## src/rtl/ps2_ace_keyboard_pkg.sv

```systemverilog
// Shared constants and PS/2 set-2 scancode to Jupiter Ace 8x5 matrix mapping.
`timescale 1ns/1ps
package ace_kbd_pkg;

  localparam int NUM_ROWS = 8;
  localparam int NUM_COLS = 5;

  localparam logic [2:0] ROW_0 = 3'd0;  // SHIFT SYMSHIFT Z X C
  localparam logic [2:0] ROW_1 = 3'd1;  // A S D F G
  localparam logic [2:0] ROW_2 = 3'd2;  // Q W E R T
  localparam logic [2:0] ROW_3 = 3'd3;  // 1 2 3 4 5
  localparam logic [2:0] ROW_4 = 3'd4;  // 0 9 8 7 6
  localparam logic [2:0] ROW_5 = 3'd5;  // P O I U Y
  localparam logic [2:0] ROW_6 = 3'd6;  // ENTER L K J H
  localparam logic [2:0] ROW_7 = 3'd7;  // SPACE M N B V

  localparam logic [2:0] COL_0 = 3'd0;
  localparam logic [2:0] COL_1 = 3'd1;
  localparam logic [2:0] COL_2 = 3'd2;
  localparam logic [2:0] COL_3 = 3'd3;
  localparam logic [2:0] COL_4 = 3'd4;

  localparam logic [7:0] SC_BREAK = 8'hF0;
  localparam logic [7:0] SC_EXT   = 8'hE0;
  localparam logic [7:0] SC_BAT   = 8'hAA;
  localparam logic [7:0] SC_ACK   = 8'hFA;
  localparam logic [7:0] SC_ECHO  = 8'hEE;

  typedef enum logic [1:0] {
    RX_IDLE,
    RX_DATA,
    RX_PARITY,
    RX_STOP
  } rx_state_t;

  typedef struct packed {
    logic       valid;
    logic [2:0] row;
    logic [2:0] col;
  } key_loc_t;

  function automatic key_loc_t mk_loc(input logic [2:0] row, input logic [2:0] col);
    key_loc_t k;
    k.valid = 1'b1;
    k.row   = row;
    k.col   = col;
    return k;
  endfunction

  // Codes absent from the table (including ACK/ECHO) come back with valid=0.
  function automatic key_loc_t std_lookup(input logic [7:0] code);
    key_loc_t k;
    k = '0;
    case (code)
      8'h12, 8'h59: k = mk_loc(ROW_0, COL_0);
      8'h14: k = mk_loc(ROW_0, COL_1);
      8'h1A: k = mk_loc(ROW_0, COL_2);
      8'h22: k = mk_loc(ROW_0, COL_3);
      8'h21: k = mk_loc(ROW_0, COL_4);
      8'h1C: k = mk_loc(ROW_1, COL_0);
      8'h1B: k = mk_loc(ROW_1, COL_1);
      8'h23: k = mk_loc(ROW_1, COL_2);
      8'h2B: k = mk_loc(ROW_1, COL_3);
      8'h34: k = mk_loc(ROW_1, COL_4);
      8'h15: k = mk_loc(ROW_2, COL_0);
      8'h1D: k = mk_loc(ROW_2, COL_1);
      8'h24: k = mk_loc(ROW_2, COL_2);
      8'h2D: k = mk_loc(ROW_2, COL_3);
      8'h2C: k = mk_loc(ROW_2, COL_4);
      8'h16: k = mk_loc(ROW_3, COL_0);
      8'h1E: k = mk_loc(ROW_3, COL_1);
      8'h26: k = mk_loc(ROW_3, COL_2);
      8'h25: k = mk_loc(ROW_3, COL_3);
      8'h2E: k = mk_loc(ROW_3, COL_4);
      8'h45: k = mk_loc(ROW_4, COL_0);
      8'h46: k = mk_loc(ROW_4, COL_1);
      8'h3E: k = mk_loc(ROW_4, COL_2);
      8'h3D: k = mk_loc(ROW_4, COL_3);
      8'h36: k = mk_loc(ROW_4, COL_4);
      8'h4D: k = mk_loc(ROW_5, COL_0);
      8'h44: k = mk_loc(ROW_5, COL_1);
      8'h43: k = mk_loc(ROW_5, COL_2);
      8'h3C: k = mk_loc(ROW_5, COL_3);
      8'h35: k = mk_loc(ROW_5, COL_4);
      8'h5A: k = mk_loc(ROW_6, COL_0);
      8'h4B: k = mk_loc(ROW_6, COL_1);
      8'h42: k = mk_loc(ROW_6, COL_2);
      8'h3B: k = mk_loc(ROW_6, COL_3);
      8'h33: k = mk_loc(ROW_6, COL_4);
      8'h29: k = mk_loc(ROW_7, COL_0);
      8'h3A: k = mk_loc(ROW_7, COL_1);
      8'h31: k = mk_loc(ROW_7, COL_2);
      8'h32: k = mk_loc(ROW_7, COL_3);
      8'h2A: k = mk_loc(ROW_7, COL_4);
      default: k = '0;
    endcase
    return k;
  endfunction

  // Only right Ctrl and keypad Enter are meaningful after an E0 prefix.
  function automatic key_loc_t ext_lookup(input logic [7:0] code);
    key_loc_t k;
    k = '0;
    case (code)
      8'h14:   k = mk_loc(ROW_0, COL_1);
      8'h5A:   k = mk_loc(ROW_6, COL_0);
      default: k = '0;
    endcase
    return k;
  endfunction

endpackage

```

## src/rtl/ps2_ace_keyboard_if.sv

```systemverilog
// PS/2 line inputs and the ULA-facing row/column bus of the Ace keyboard.
`timescale 1ns/1ps
interface ps2_ace_keyboard_if;
  logic       ps2_clk;
  logic       ps2_data;
  logic [7:0] filas;
  logic [4:0] columnas;
  logic       key_strobe;
  logic       frame_err;

  modport slave (
    input  ps2_clk, ps2_data, filas,
    output columnas, key_strobe, frame_err
  );

  modport master (
    output ps2_clk, ps2_data, filas,
    input  columnas, key_strobe, frame_err
  );
endinterface

```

## src/rtl/ps2_ace_keyboard_ps2_rx.sv

```systemverilog
// PS/2 receiver: line synchronisers, clock glitch filter, frame FSM and timeout.
`timescale 1ns/1ps
module ps2_rx
  import ace_kbd_pkg::*;
#(
  parameter int FILTER_LEN = 8,
  parameter int TIMEOUT    = 6500
) (
  input  logic       clk,
  input  logic       reset,
  input  logic       ps2_clk,
  input  logic       ps2_data,
  output logic [7:0] rx_byte,
  output logic       rx_valid,
  output logic       rx_err
);

  localparam int FW = $clog2(FILTER_LEN + 1);
  localparam int TW = $clog2(TIMEOUT + 1);

  logic [1:0]    clk_sync;
  logic [1:0]    data_sync;
  logic [FW-1:0] filt_cnt;
  logic          clk_filt;
  logic          fall;

  rx_state_t     state;
  logic [2:0]    bit_cnt;
  logic [7:0]    shreg;
  logic          par_bit;
  logic [TW-1:0] to_cnt;

  // Sync stage: both lines idle high, so synchronisers reset to 1
  always_ff @(posedge clk or negedge reset) begin
    if (!reset) begin
      clk_sync  <= 2'b11;
      data_sync <= 2'b11;
    end else begin
      clk_sync  <= {clk_sync[0], ps2_clk};
      data_sync <= {data_sync[0], ps2_data};
    end
  end

  // Filter stage: a new level must persist FILTER_LEN samples in a row
  always_ff @(posedge clk or negedge reset) begin
    if (!reset) begin
      clk_filt <= 1'b1;
      filt_cnt <= '0;
    end else if (clk_sync[1] == clk_filt) begin
      filt_cnt <= '0;
    end else if (filt_cnt == FW'(FILTER_LEN - 1)) begin
      clk_filt <= clk_sync[1];
      filt_cnt <= '0;
    end else begin
      filt_cnt <= filt_cnt + 1'b1;
    end
  end

  assign fall = clk_filt && !clk_sync[1] && (filt_cnt == FW'(FILTER_LEN - 1));

  // Frame stage: odd parity over data+parity, stop bit must be 1
  always_ff @(posedge clk or negedge reset) begin
    if (!reset) begin
      state    <= RX_IDLE;
      bit_cnt  <= '0;
      shreg    <= '0;
      par_bit  <= 1'b0;
      to_cnt   <= '0;
      rx_byte  <= '0;
      rx_valid <= 1'b0;
      rx_err   <= 1'b0;
    end else begin
      rx_valid <= 1'b0;
      rx_err   <= 1'b0;
      if (fall) begin
        to_cnt <= '0;
        case (state)
          RX_IDLE: begin
            if (!data_sync[1]) begin
              state   <= RX_DATA;
              bit_cnt <= '0;
            end
          end
          RX_DATA: begin
            shreg   <= {data_sync[1], shreg[7:1]};
            bit_cnt <= bit_cnt + 1'b1;
            if (bit_cnt == 3'd7) state <= RX_PARITY;
          end
          RX_PARITY: begin
            par_bit <= data_sync[1];
            state   <= RX_STOP;
          end
          RX_STOP: begin
            if (data_sync[1] && (^{par_bit, shreg})) begin
              rx_byte  <= shreg;
              rx_valid <= 1'b1;
            end else begin
              rx_err <= 1'b1;
            end
            state <= RX_IDLE;
          end
          default: state <= RX_IDLE;
        endcase
      end else if (state != RX_IDLE) begin
        if (to_cnt == TW'(TIMEOUT - 1)) begin
          state  <= RX_IDLE;
          to_cnt <= '0;
          rx_err <= 1'b1;
        end else begin
          to_cnt <= to_cnt + 1'b1;
        end
      end else begin
        to_cnt <= '0;
      end
    end
  end

endmodule

```

## src/rtl/ps2_ace_keyboard.sv

```systemverilog
// Jupiter Ace keyboard matrix emulated from a PS/2 keyboard; rows in, columns out.
`timescale 1ns/1ps
module ps2_ace_keyboard
  import ace_kbd_pkg::*;
#(
  parameter int FILTER_LEN = 8,
  parameter int TIMEOUT    = 6500
) (
  input  logic              clk,
  input  logic              reset,
  ps2_ace_keyboard_if.slave bus
);

  logic [7:0] rx_byte;
  logic       rx_valid;
  logic       rx_err;

  logic [NUM_ROWS-1:0][NUM_COLS-1:0] matrix;
  logic [NUM_ROWS-1:0][NUM_COLS-1:0] matrix_nx;
  logic     brk, ext, brk_nx, ext_nx;
  key_loc_t loc;
  logic     key_strobe_r, frame_err_r;

  ps2_rx #(
    .FILTER_LEN (FILTER_LEN),
    .TIMEOUT    (TIMEOUT)
  ) u_rx (
    .clk      (clk),
    .reset    (reset),
    .ps2_clk  (bus.ps2_clk),
    .ps2_data (bus.ps2_data),
    .rx_byte  (rx_byte),
    .rx_valid (rx_valid),
    .rx_err   (rx_err)
  );

  // Decode stage: prefixes only latch flags; any other byte consumes them
  always_comb begin
    matrix_nx = matrix;
    brk_nx    = brk;
    ext_nx    = ext;
    loc       = ext ? ext_lookup(rx_byte) : std_lookup(rx_byte);
    if (rx_err) begin
      matrix_nx = '0;
      brk_nx    = 1'b0;
      ext_nx    = 1'b0;
    end else if (rx_valid) begin
      if (rx_byte == SC_BREAK) begin
        brk_nx = 1'b1;
      end else if (rx_byte == SC_EXT) begin
        ext_nx = 1'b1;
      end else begin
        brk_nx = 1'b0;
        ext_nx = 1'b0;
        if (rx_byte == SC_BAT && !brk && !ext) begin
          matrix_nx = '0;
        end else if (loc.valid) begin
          matrix_nx[loc.row][loc.col] = ~brk;
        end
      end
    end
  end

  // Matrix stage
  always_ff @(posedge clk or negedge reset) begin
    if (!reset) begin
      matrix       <= '0;
      brk          <= 1'b0;
      ext          <= 1'b0;
      key_strobe_r <= 1'b0;
      frame_err_r  <= 1'b0;
    end else begin
      matrix       <= matrix_nx;
      brk          <= brk_nx;
      ext          <= ext_nx;
      key_strobe_r <= (matrix_nx != matrix);
      frame_err_r  <= rx_err;
    end
  end

  // A column is pulled low by any selected row holding a pressed key there
  always_comb begin
    for (int c = 0; c < NUM_COLS; c++) begin
      logic hit;
      hit = 1'b0;
      for (int r = 0; r < NUM_ROWS; r++) begin
        hit = hit | (~bus.filas[r] & matrix[r][c]);
      end
      bus.columnas[c] = ~hit;
    end
  end

  assign bus.key_strobe = key_strobe_r;
  assign bus.frame_err  = frame_err_r;

endmodule

```

## src/flat_wrapper.sv

```systemverilog
// flat-port wrapper written by rule: the top's interface ports become plain ports
module ps2_ace_keyboard_flat import ace_kbd_pkg::*;
#(
  parameter int FILTER_LEN = 8,
  parameter int TIMEOUT    = 6500
)
  (clk, reset, bus_ps2_clk, bus_ps2_data, bus_filas, bus_columnas, bus_key_strobe, bus_frame_err);
  ps2_ace_keyboard_if bus_i ();
  input  logic clk;
  input  logic reset;
  input wire logic [$bits(bus_i.ps2_clk)-1:0] bus_ps2_clk;
  input wire logic [$bits(bus_i.ps2_data)-1:0] bus_ps2_data;
  input wire logic [$bits(bus_i.filas)-1:0] bus_filas;
  output wire logic [$bits(bus_i.columnas)-1:0] bus_columnas;
  output wire logic [$bits(bus_i.key_strobe)-1:0] bus_key_strobe;
  output wire logic [$bits(bus_i.frame_err)-1:0] bus_frame_err;
  assign bus_i.ps2_clk = bus_ps2_clk;
  assign bus_i.ps2_data = bus_ps2_data;
  assign bus_i.filas = bus_filas;
  assign bus_columnas = bus_i.columnas;
  assign bus_key_strobe = bus_i.key_strobe;
  assign bus_frame_err = bus_i.frame_err;
  ps2_ace_keyboard #(.FILTER_LEN(FILTER_LEN), .TIMEOUT(TIMEOUT)) u_core (.clk(clk), .reset(reset), .bus(bus_i));
endmodule
```

## config.mk

```make
export PLATFORM = ihp-sg13g2
export DESIGN_NAME = ps2_ace_keyboard_flat
export DESIGN_NICKNAME = d
export VERILOG_FILES = /design/src/rtl/ps2_ace_keyboard_pkg.sv /design/src/rtl/ps2_ace_keyboard_if.sv /design/src/rtl/ps2_ace_keyboard_ps2_rx.sv /design/src/rtl/ps2_ace_keyboard.sv /design/src/flat_wrapper.sv
export SDC_FILE = /design/constraint.sdc
export NUM_CORES = 1
export LEC_CHECK = 0
export BUFFER_PORTS_ARGS = -buffer_cell sg13g2_buf_2
export CORE_MARGIN = 35
export CORE_UTILIZATION = 53
export CTS_BUF_LIST = sg13g2_buf_4 sg13g2_buf_8
export DETAILED_ROUTE_END_ITERATION = 8
export PLACE_DENSITY = 0.74
export SLEW_MARGIN = 20
export SYNTH_ARGS = -nofsm -noshare
export SYNTH_HDL_FRONTEND = slang
export SYNTH_SLANG_ARGS = --single-unit
```

## constraint.sdc

```tcl
create_clock -name clk -period 1.79 [get_ports clk]
set_clock_uncertainty 0.05 [all_clocks]
set_input_delay 0.179 -clock clk [delete_from_list [all_inputs] [get_ports clk]]
set_output_delay 0.179 -clock clk [all_outputs]
set_load 0.02 [all_outputs]
```

==> summary.md, run 1 <==
| Metric | Value |
|---|---|
| Initial antenna violation count | 0 |
| Period utilization | 117% |
| Final #Nets | 1100 |
| Peak supply drop | 4680 uV |
| CP endpoint kind | flop |
| R2R setup slack | -0.30 ns |
| Synth area leaders | dfrbpq_1, o21ai_1, nor2_1 |
| Fraction of layout instances using a drive strength above 1 | 19.8% |
| GRT Residual Overflow | 0 |
| Core box area | 21000 sq um |
| Worst EP arrival | 2.14 ns |
| Vias in the first global route | 7102 |
| Clock Sinks | 90 |
| # IOs | 19 |
| Die Ht | 217 microns |
| Commonest non-fill, non-tap cell in the layout | buf_1 |
| Hold WC Path Type | in -> async |
| Critical path class | reg -> reg |
| Status | finished with violations |
| Worst-Margin Slew | 0.426 ns |
| Crit-path cells | buf_8 > nor2b_2 > buf_1 > buf_1 > nand2_1 > nor4_2 > nor3_2 > nand3b_1 > buf_8 > o21ai_1 > a22oi_1 > nand4_1 > nor4_2 > nand4_1 |
| Final routed DRC violation total | 0 |
| Die width | 217 microns |
| Fin area | 14600 sq um |
| Synthesized area per cell | 14.3 sq um |
| I/O Buffers | 18 |
| Most frequent cells in the layout | buf_1, o21ai_1, dfrbpq_1, buf_2, nor2_1 |
| Achievable Freq | 479 MHz |
| Pin count of the biggest net entering global routing | 17 |
| Starting density of the core | 54.4% |
| Setup ws final | -0.299 ns |
| Avg WL per Cell | 28.6 microns |
| TAP cells | 0 |
| Inserted Diodes | 0 |
| Period minus WS final | 2.09 ns |
| Cts bufs inserted | 17 |
| FF+latch count, synth | 90 |
| Fin util | 69.6% |
| DR iter-0 viols | 744 |
| Failing checks | max-fanout violations, negative setup slack |
| CTS H-tree lvls | 4 |
| DR vias/cell | 7.00 |
| Max Cap Viol | 0 |
| Final HPWL DP | 22500 microns |
| First-pass GRT wire length | 46200 microns |
| Clock Path Buffers | 2 |
| Via Count | 7646 |
| Max-slew violation count | 0 |
| Row count | 38 |
| Buf/Inv on CP | 4 |
| CTS tree | built |
| Area grow syn2layout | 28.0% |
| Synthesized area | 11400 sq um |
| Gpl congestion | 0.554 |
| Post-DP Area | 12900 sq um |
| Startpoint Class | flop |
| Die Footprint | 47000 sq um |
| Skew-Pair Late Insertion Delay | 0.23 ns |
| Hold Violations, Final | 0 |
| CP max FO | 7 |
| RSZ-0062 raised after global routing | yes |
| Setup TNS | -4.10 ns |
| Worst path slowest cell | dfrbpq_2 |
| Post-Synthesis Cells | 798 |
| Leakage power | 0.515 uW |
| Synth area leader | dfrbpq_1 |
| Clk pin slew, worst setup/hold paths | 0.04 ns |
| Root Driver | buf_8 |
| WHS | 0.142 ns |
| Synth warn | 1 |
| ANT nets after route | 0 |
| WL final | 31200 microns |
| Total power | 4160 uW |
| Distinct cells, synth | 37 |
| Top FF cell, synth | dfrbpq_1 |
| Max_slew headroom | 83.0% |
| Router iterations before antenna repair | 6 |
| Pwr Density | 284 nW/um^2 |
| GRT Util Overall | 8.14% |
| CP top delay family | simple AND/OR/NAND/NOR gates |
| Crit-path max cell delay | 0.22 ns |
| Syn_nets | 810 |
| Max-fanout violation count | 1 |
| Req. time, crit path | 1.84 ns |
| Synth top area share | 38.6% |
| Setup-failing EPs final | 35 |
| Seq/Total Area, Yosys | 38.6% |
-- where the power goes --
part	internal (uW)	switching (uW)	total, uW
Sequential	2780	30.4	2810
Clock	701	511	1210
Combinational	55.1	77.8	133
Total	3540	620	4160
-- registers in the layout (all words and copies together), names as in the netlist --
signal / flops
u_core.brk: 1
u_core.bus.frame_err: 1
u_core.bus.key_strobe: 1
u_core.ext: 1
u_core.matrix: 40
u_core.u_rx.bit_cnt: 3
u_core.u_rx.clk_filt: 1
u_core.u_rx.clk_sync: 2
u_core.u_rx.data_sync: 2
u_core.u_rx.filt_cnt: 4
u_core.u_rx.par_bit: 1
u_core.u_rx.rx_byte: 8
u_core.u_rx.rx_err: 1
u_core.u_rx.rx_valid: 1
u_core.u_rx.shreg: 8
u_core.u_rx.state: 2
u_core.u_rx.to_cnt: 13
-- kinds of logic (layout without fill, tap and decap cells) --
group	after synthesis	after routing	synth area share, %
AO/OA/AOI/OAI	222	222	18.9
XOR/XNOR	27	27	3.43
buffers and inverters	103	397	8.96
flip-flops	90	90	38.6
multiplexers	17	17	2.70
AND/OR/NAND/NOR	339	339	27.5
-- cells in the mapped netlist (17+ instances only) --
master and count:
a22oi_1 25, dfrbpq_1 90, o21ai_1 129, nand2b_1 35, nor4_1 25, inv_1 33
nand3_1 30, nand2_1 52, xnor2_1 18, nor3_1 31, nor2_1 64, nand4_1 24
a21oi_1 47, buf_1 29, mux2_1 17
-- final cells by class --
class	instances	area (sq um)
Inverter	34	192
Clock inverter	6	32.7
Sequential cell	90	4420
Fill cell	954	6390
Multi-Input combinational cell	605	6270
Timing Repair Buffer	340	3320
Clock buffer	17	401
-- metal layers --
layer   track usage (%)  share of wire, %  wire, microns
Metal5            0.160               1.7            516
Metal4             1.35                14           4350
Metal3             12.7                41          12800
Metal2             19.2                44          13600
-- what timing repair did --
item | CTS | global route
hold buffers | 2 | 0
pin swaps | 43 | 41
setup buffers | 43 | 31
hold endpoints to repair | 2 | 0
setup endpoints to repair | 40 | 39
gates resized for setup | 77 | 77
-- stage by stage --
stage                     setup slack [ns]  cells
after floorplan                    -0.0365    798
after global placement              -0.231    997
after detailed placement            -0.391   1000
after CTS                           -0.209   1064
after global routing                -0.399   1092
final                               -0.299   1092
-- final timing paths --
check,startpoint,endpoint,cells after the start
min,reset,u_core.matrix[39],1
max in group asynchronous,reset,u_core.u_rx.data_sync[0],3
max,u_core.u_rx.rx_byte[0],u_core.bus.key_strobe,14
max reg2reg,u_core.u_rx.rx_byte[0],u_core.bus.key_strobe,14
min in group clk,u_core.u_rx.data_sync[0],u_core.u_rx.data_sync[1],0
min reg2reg,u_core.u_rx.data_sync[0],u_core.u_rx.data_sync[1],0
Note: power is estimated with default switching activity, not from simulation.
==> inputs of run 2 (changes only) <==
Settings changed: BUFFER_PORTS_ARGS -buffer_cell sg13g2_buf_2 to not set, DONT_BUFFER_PORTS set to 1, GPL_TIMING_DRIVEN set to 0, PLACE_DENSITY 0.74 to 0.73.
==> run 2 against run 1 <==
Effect of this change:
- the flow still finishes with violations (max-fanout violations, negative setup slack)
- critical path depth up 2
- setup slack worse by 0.20 ns
- sequential cell count unchanged
- clock power about the same
- combinational power down 32%
- sequential share of layout area up 0.70 points
- die area unchanged
- critical path type unchanged
- largest cell class unchanged
- largest power group unchanged
==> summary.md, run 2 (synthesized netlist as in run 1, its figures left out) <==
| Metric | Value |
|---|---|
| Die width | 217 microns |
| GRT Util Overall | 8.12% |
| Core box area | 21000 sq um |
| DR iter-0 viols | 917 |
| Commonest non-fill, non-tap cell in the layout | o21ai_1 |
| Starting density of the core | 54.4% |
| Worst-Margin Slew | 0.474 ns |
| TAP cells | 0 |
| Final routed DRC violation total | 0 |
| Gpl congestion | 0.546 |
| Logic pwr share | 2.2% |
| Critical path class | reg -> reg |
| Skew-Pair Late Insertion Delay | 0.23 ns |
| Avg WL per Cell | 33.1 microns |
| CP max FO | 8 |
| Via Count | 7409 |
| Max_slew headroom | 81.1% |
| Status | finished with violations |
| # IOs | 19 |
| Startpoint Class | flop |
| Final HPWL DP | 20600 microns |
| Reg2reg start | u_core.u_rx.rx_byte[2] |
| Max reg flops | 40 |
| Req. time, crit path | 1.82 ns |
| Register Area | 4420 sq um |
| Root Driver | buf_8 |
| Worst reg2reg path depth | 16 |
| Leakage power | 0.551 uW |
| Total power | 4120 uW |
| Row count | 38 |
| Hold WC Path Type | in -> async |
| Most frequent cells in the layout | o21ai_1, buf_1, dfrbpq_1, nor2_1, buf_8 |
| Cts bufs inserted | 17 |
| Switching share of power | 14.3% |
| Inserted Diodes | 0 |
| Clock Path Buffers | 2 |
| Die Ht | 217 microns |
| CTS H-tree lvls | 4 |
| First-pass GRT wire length | 45700 microns |
| ANT nets after route | 0 |
| Final #Nets | 971 |
| Router iterations before antenna repair | 5 |
| Clock network power share | 29.6% |
| CP endpoint kind | flop |
| Hold Violations, Final | 0 |
| Setup ws final | -0.501 ns |
| Multi-input gate area in the final layout | 6270 sq um |
| Initial antenna violation count | 0 |
| Fraction of layout instances using a drive strength above 1 | 20.0% |
| Internal | 3530 uW |
| Worst EP arrival | 2.32 ns |
| Max-slew violation count | 0 |
| Biggest regs | u_core.matrix: 40 flops, u_core.u_rx.to_cnt: 13 flops |
| Peak supply drop | 4930 uV |
| Area grow syn2layout | 25.0% |
| Pin count of the biggest net entering global routing | 91 |
| Die Footprint | 47000 sq um |
| Failing checks | max-fanout violations, negative setup slack |
| Most flops, register | u_core.matrix |
| Achievable Freq | 437 MHz |
| R2R setup slack | -0.50 ns |
| CTS tree | built |
| Sequential share of power | 68.2% |
| Sw power | 588 uW |
| RSZ-0062 raised after global routing | yes |
| DR vias/cell | 7.69 |
| # fillers | 936 |
| Fin area | 14300 sq um |
| Max Cap Viol | 0 |
| Vias in the first global route | 6548 |
| GRT Residual Overflow | 0 |
| Clk pin slew, worst setup/hold paths | 0.04 ns |
| Reg2reg end | u_core.bus.key_strobe |
| Pwr Density | 288 nW/um^2 |
| Period utilization | 128% |
| Clock Sinks | 90 |
| Period minus WS final | 2.29 ns |
| Max-fanout violation count | 1 |
| WL final | 31900 microns |
| I/O Buffers | 0 |
| Setup-failing EPs final | 36 |
| Post-DP Area | 11800 sq um |
==> run 2: cell count changes in the layout (fill, tap and decap cells not counted), sizes merged <==
cell	previous run	this run
buf	355	226
==> run 2: cell type report <==
| type | count | share of cell area [%] |
|---|---|---|
| Buffer | 55 | 6.08 |
| Clock buffer | 17 | 2.80 |
| Clock inverter | 6 | 0.228 |
| Inverter | 34 | 1.33 |
| Multi-Input combinational cell | 605 | 43.8 |
| Sequential cell | 90 | 30.9 |
| Timing Repair Buffer | 156 | 14.8 |
==> run 2: through the flow <==
stage | hold WS [ns] | utilization, % | TNS, ns | worst slack [ns] | cells
final | 0.0112 | 68.0 | -4.87 | -0.501 | 963
after global routing | 0.0427 | 68.0 | -7.82 | -0.567 | 963
after CTS | 0.0646 | 63.8 | -0.993 | -0.324 | 910
after detailed placement | 0.140 | 55.9 | -23.38 | -0.927 | 842
after global placement | 0.135 | 54.4 | -5.79 | -0.429 | 798
after floorplan | 0.134 | - | -0.0365 | -0.0365 | 798
==> run 2: worst max-delay path, cell delays in order, from the launching register on <==
cell      delay [ns]
dfrbpq_2        0.19
buf_8           0.08
buf_16          0.07
nor2b_2         0.10
a22oi_1         0.17
a21oi_2         0.11
or4_1           0.24
buf_8           0.10
buf_16          0.08
buf_16          0.08
nand3_1         0.07
buf_8           0.09
buf_2           0.10
o21ai_1         0.14
nor3_1          0.13
and4_1          0.18
nand4_1         0.15
==> run 2: worst max path at each step <==
stage | startpoint | end | slack, ns
6_report | u_core.u_rx.rx_byte[2] | u_core.bus.key_strobe | -0.50
5_1_grt | u_core.u_rx.rx_byte[0] | u_core.bus.key_strobe | -0.57
4_1_cts | u_core.u_rx.rx_byte[0] | u_core.bus.key_strobe | -0.32
3_5_place_dp | u_core.u_rx.rx_byte[2] | u_core.bus.key_strobe | -0.93
3_3_place_gp | u_core.u_rx.rx_byte[1] | u_core.bus.key_strobe | -0.43
2_1_floorplan | u_core.u_rx.rx_byte[1] | u_core.bus.key_strobe | -0.04
==> run 2: what timing repair did <==
item / 4_1_cts / 5_1_grt
endpoints found under the hold margin: 2 / 0
pin swaps: 54 / 54
gates resized for setup: 150 / 76
setup endpoints to repair: 41 / 45
hold buffers: 2 / 0
setup buffers: 51 / 65
==> run 2: routing by layer <==
| metal | vias up | routed length, microns | global-route usage, % | part of all wire [%] |
|---|---|---|---|---|
| Metal1 | 3229 | - | - | - |
| Metal2 | 3374 | 13700 | 19.6 | 43 |
| Metal3 | 730 | 12900 | 12.6 | 40 |
| Metal4 | 76 | 4660 | 0.906 | 15 |
| Metal5 | - | 648 | 0.174 | 2.0 |
==> run 2: power by group through the flow <==
stage / clock network (uW) / logic [uW] / registers [uW]
6_report: 1220 / 91.0 / 2810
5_1_grt: 1300 / 100 / 2810
4_1_cts: 1230 / 91.0 / 2810
3_5_place_dp: 0 / 87.3 / 2840
3_3_place_gp: 0 / 82.0 / 2830
2_1_floorplan: 0 / 71.3 / 2830
==> inputs of run 3 (changes only) <==
Settings changed: BUFFER_PORTS_ARGS set to -buffer_cell sg13g2_buf_2, CORE_ASPECT_RATIO set to 1.75, DONT_BUFFER_PORTS 1 to not set, PLACE_DENSITY 0.73 to 0.74.
==> run 3 against run 2 <==
Effect of this change:
- the run still ends with max-fanout violations, negative setup slack unresolved
- die area is 1.7% higher
- global-route usage rose by 1.2 points
- sequential share of layout area down 2.3 points
- register-to-register slack worse by 0.22 ns
- core utilization increased by 5.8 points
- critical path type unchanged
==> summary.md, run 3 (synthesized netlist as in run 1, its figures left out) <==
| Metric | Value |
|---|---|
| Max reg flops | 40 |
| TAP cells | 0 |
| Internal | 3560 uW |
| Row count | 50 |
| Root Driver | buf_8 |
| Core box area | 21000 sq um |
| ANT nets after route | 0 |
| Startpoint Class | flop |
| Clock Path Buffers | 2 |
| Worst-Margin Slew | 0.434 ns |
| Period utilization | 140% |
| Leakage power | 0.505 uW |
| Req. time, crit path | 1.83 ns |
| DR vias/cell | 7.91 |
| Avg WL per Cell | 37.1 microns |
| # IOs | 19 |
| Most frequent cells in the layout | buf_1, o21ai_1, dfrbpq_1, buf_8, nor2_1 |
| Cts bufs inserted | 17 |
| Worst EP arrival | 2.56 ns |
| Max_slew headroom | 82.7% |
| Die Footprint | 47900 sq um |
| Pin count of the biggest net entering global routing | 17 |
| First-pass GRT wire length | 50600 microns |
| Max-slew violation count | 0 |
| DR iter-0 viols | 1133 |
| Starting density of the core | 54.6% |
| Total power | 4250 uW |
| Hold Violations, Final | 0 |
| Clock Sinks | 90 |
| Skew-Pair Late Insertion Delay | 0.24 ns |
| Logic pwr share | 3.3% |
| Pwr Density | 275 nW/um^2 |
| GRT Residual Overflow | 0 |
| Setup-failing EPs final | 39 |
| Die width | 181 microns |
| Vias in the first global route | 6979 |
| Commonest non-fill, non-tap cell in the layout | buf_1 |
| Peak supply drop | 9130 uV |
| DP Worst Slack | -1.07 ns |
| CTS tree | built |
| Gpl congestion | 0.558 |
| Period minus WS final | 2.51 ns |
| DP Cell Count | 876 |
| Clock network power share | 30.6% |
| CTS H-tree lvls | 4 |
| Sequential share of power | 66.0% |
| CP max FO | 8 |
| Final HPWL DP | 24200 microns |
| Biggest regs | u_core.matrix: 40 flops, u_core.u_rx.to_cnt: 13 flops |
| Final #Nets | 1037 |
| I/O Buffers | 18 |
| Sw power | 695 uW |
| Via Count | 8214 |
| CP endpoint kind | flop |
| Inserted Diodes | 0 |
| Critical path class | reg -> reg |
| Clk pin slew, worst setup/hold paths | 0.03 ns |
| Final routed DRC violation total | 0 |
| WL final | 38500 microns |
| Status | finished with violations |
| Most flops, register | u_core.matrix |
| Die Ht | 264 microns |
| Fraction of layout instances using a drive strength above 1 | 24.5% |
| Max-fanout violation count | 1 |
| Fin cells | 1038 |
| R2R setup slack | -0.72 ns |
| Hold WC Path Type | reg -> reg |
| Area grow syn2layout | 35.2% |
| Max Cap Viol | 0 |
| Failing checks | max-fanout violations, negative setup slack |
| Setup ws final | -0.722 ns |
| Initial antenna violation count | 0 |
| Router iterations before antenna repair | 6 |
| Setup TNS | -6.25 ns |
| Switching share of power | 16.3% |
| RSZ-0062 raised after global routing | yes |
| GRT Util Overall | 9.34% |
| Achievable Freq | 398 MHz |
| Fin util | 73.8% |
==> run 3: cell types whose count changed in the layout (fill, tap and decap cells not counted), moves of 6 or more <==
cell     change
a21oi_2     +11
buf_2       +23
buf_8       +18
inv_1        +9
a21oi_1     -11
buf_1       +23
buf_16       +6
==> run 3: metrics by stage <==
step | hold WS [ns] | cell area (sq um)
after global routing | 0.156 | 15500
after floorplan | 0.134 | 11400
after detailed placement | 0.138 | 12000
after CTS | 0.151 | 14200
after global placement | 0.136 | 11600
final | 0.150 | 15500
==> run 3: layout make-up <==
type | count | area, sq um
fillers | 831 | 5490
clock inverters | 15 | 81.6
multi-input cells | 605 | 6370
clock buffers | 17 | 401
plain buffers | 57 | 1030
inverters | 34 | 191
flip-flops and latches | 90 | 4420
repair buffers | 220 | 2970
==> run 3: critical path: stages (launching register included) <==
cell      delay [ns]
dfrbpq_2        0.22
buf_16          0.09
buf_16          0.07
buf_8           0.07
nand2_2         0.05
and3_1          0.10
o21ai_1         0.17
buf_1           0.11
buf_1           0.08
nand3_1         0.18
buf_8           0.15
mux2_1          0.18
nor4_1          0.08
nor4_2          0.18
nand4_1         0.24
o21ai_1         0.21
nand4_1         0.15
==> run 3: what timing repair did <==
action	in CTS	in global routing
cloned	0	0
setup buffers	84	64
endpoints found under the hold margin	2	0
hold buffers	2	0
resized for setup	185	115
endpoints found under the setup margin	40	47
pin swaps	57	56
==> run 3: power groups by stage <==
stage	sequential [uW]	combinational [uW]	clock, uW
floorplan	2830	71.3	0
global route	2810	157	1390
finish	2810	142	1300
global placement	2840	120	0
CTS	2810	141	1320
detailed placement	2840	137	0
==> run 3: per-layer routing <==
layer | vias up | track usage, % | routed length, microns
Metal2 | 3641 | 24.2 | 16100
Metal3 | 1021 | 9.96 | 11400
Metal1 | 3362 | - | -
Metal5 | - | 0 | 747
Metal4 | 190 | 5.60 | 10200
==> run 3: worst paths after layout <==
| path | start | to | depth (start not counted) |
|---|---|---|---|
| max | u_core.u_rx.rx_byte[0] | u_core.bus.key_strobe | 16 |
| min | u_core.u_rx.clk_sync[0] | u_core.u_rx.clk_sync[1] | 0 |
| max reg2reg | u_core.u_rx.rx_byte[0] | u_core.bus.key_strobe | 16 |
| min reg2reg | u_core.u_rx.clk_sync[0] | u_core.u_rx.clk_sync[1] | 0 |
| max in group asynchronous | reset | u_core.matrix[36] | 5 |
| min in group asynchronous | reset | u_core.u_rx.rx_valid | 3 |
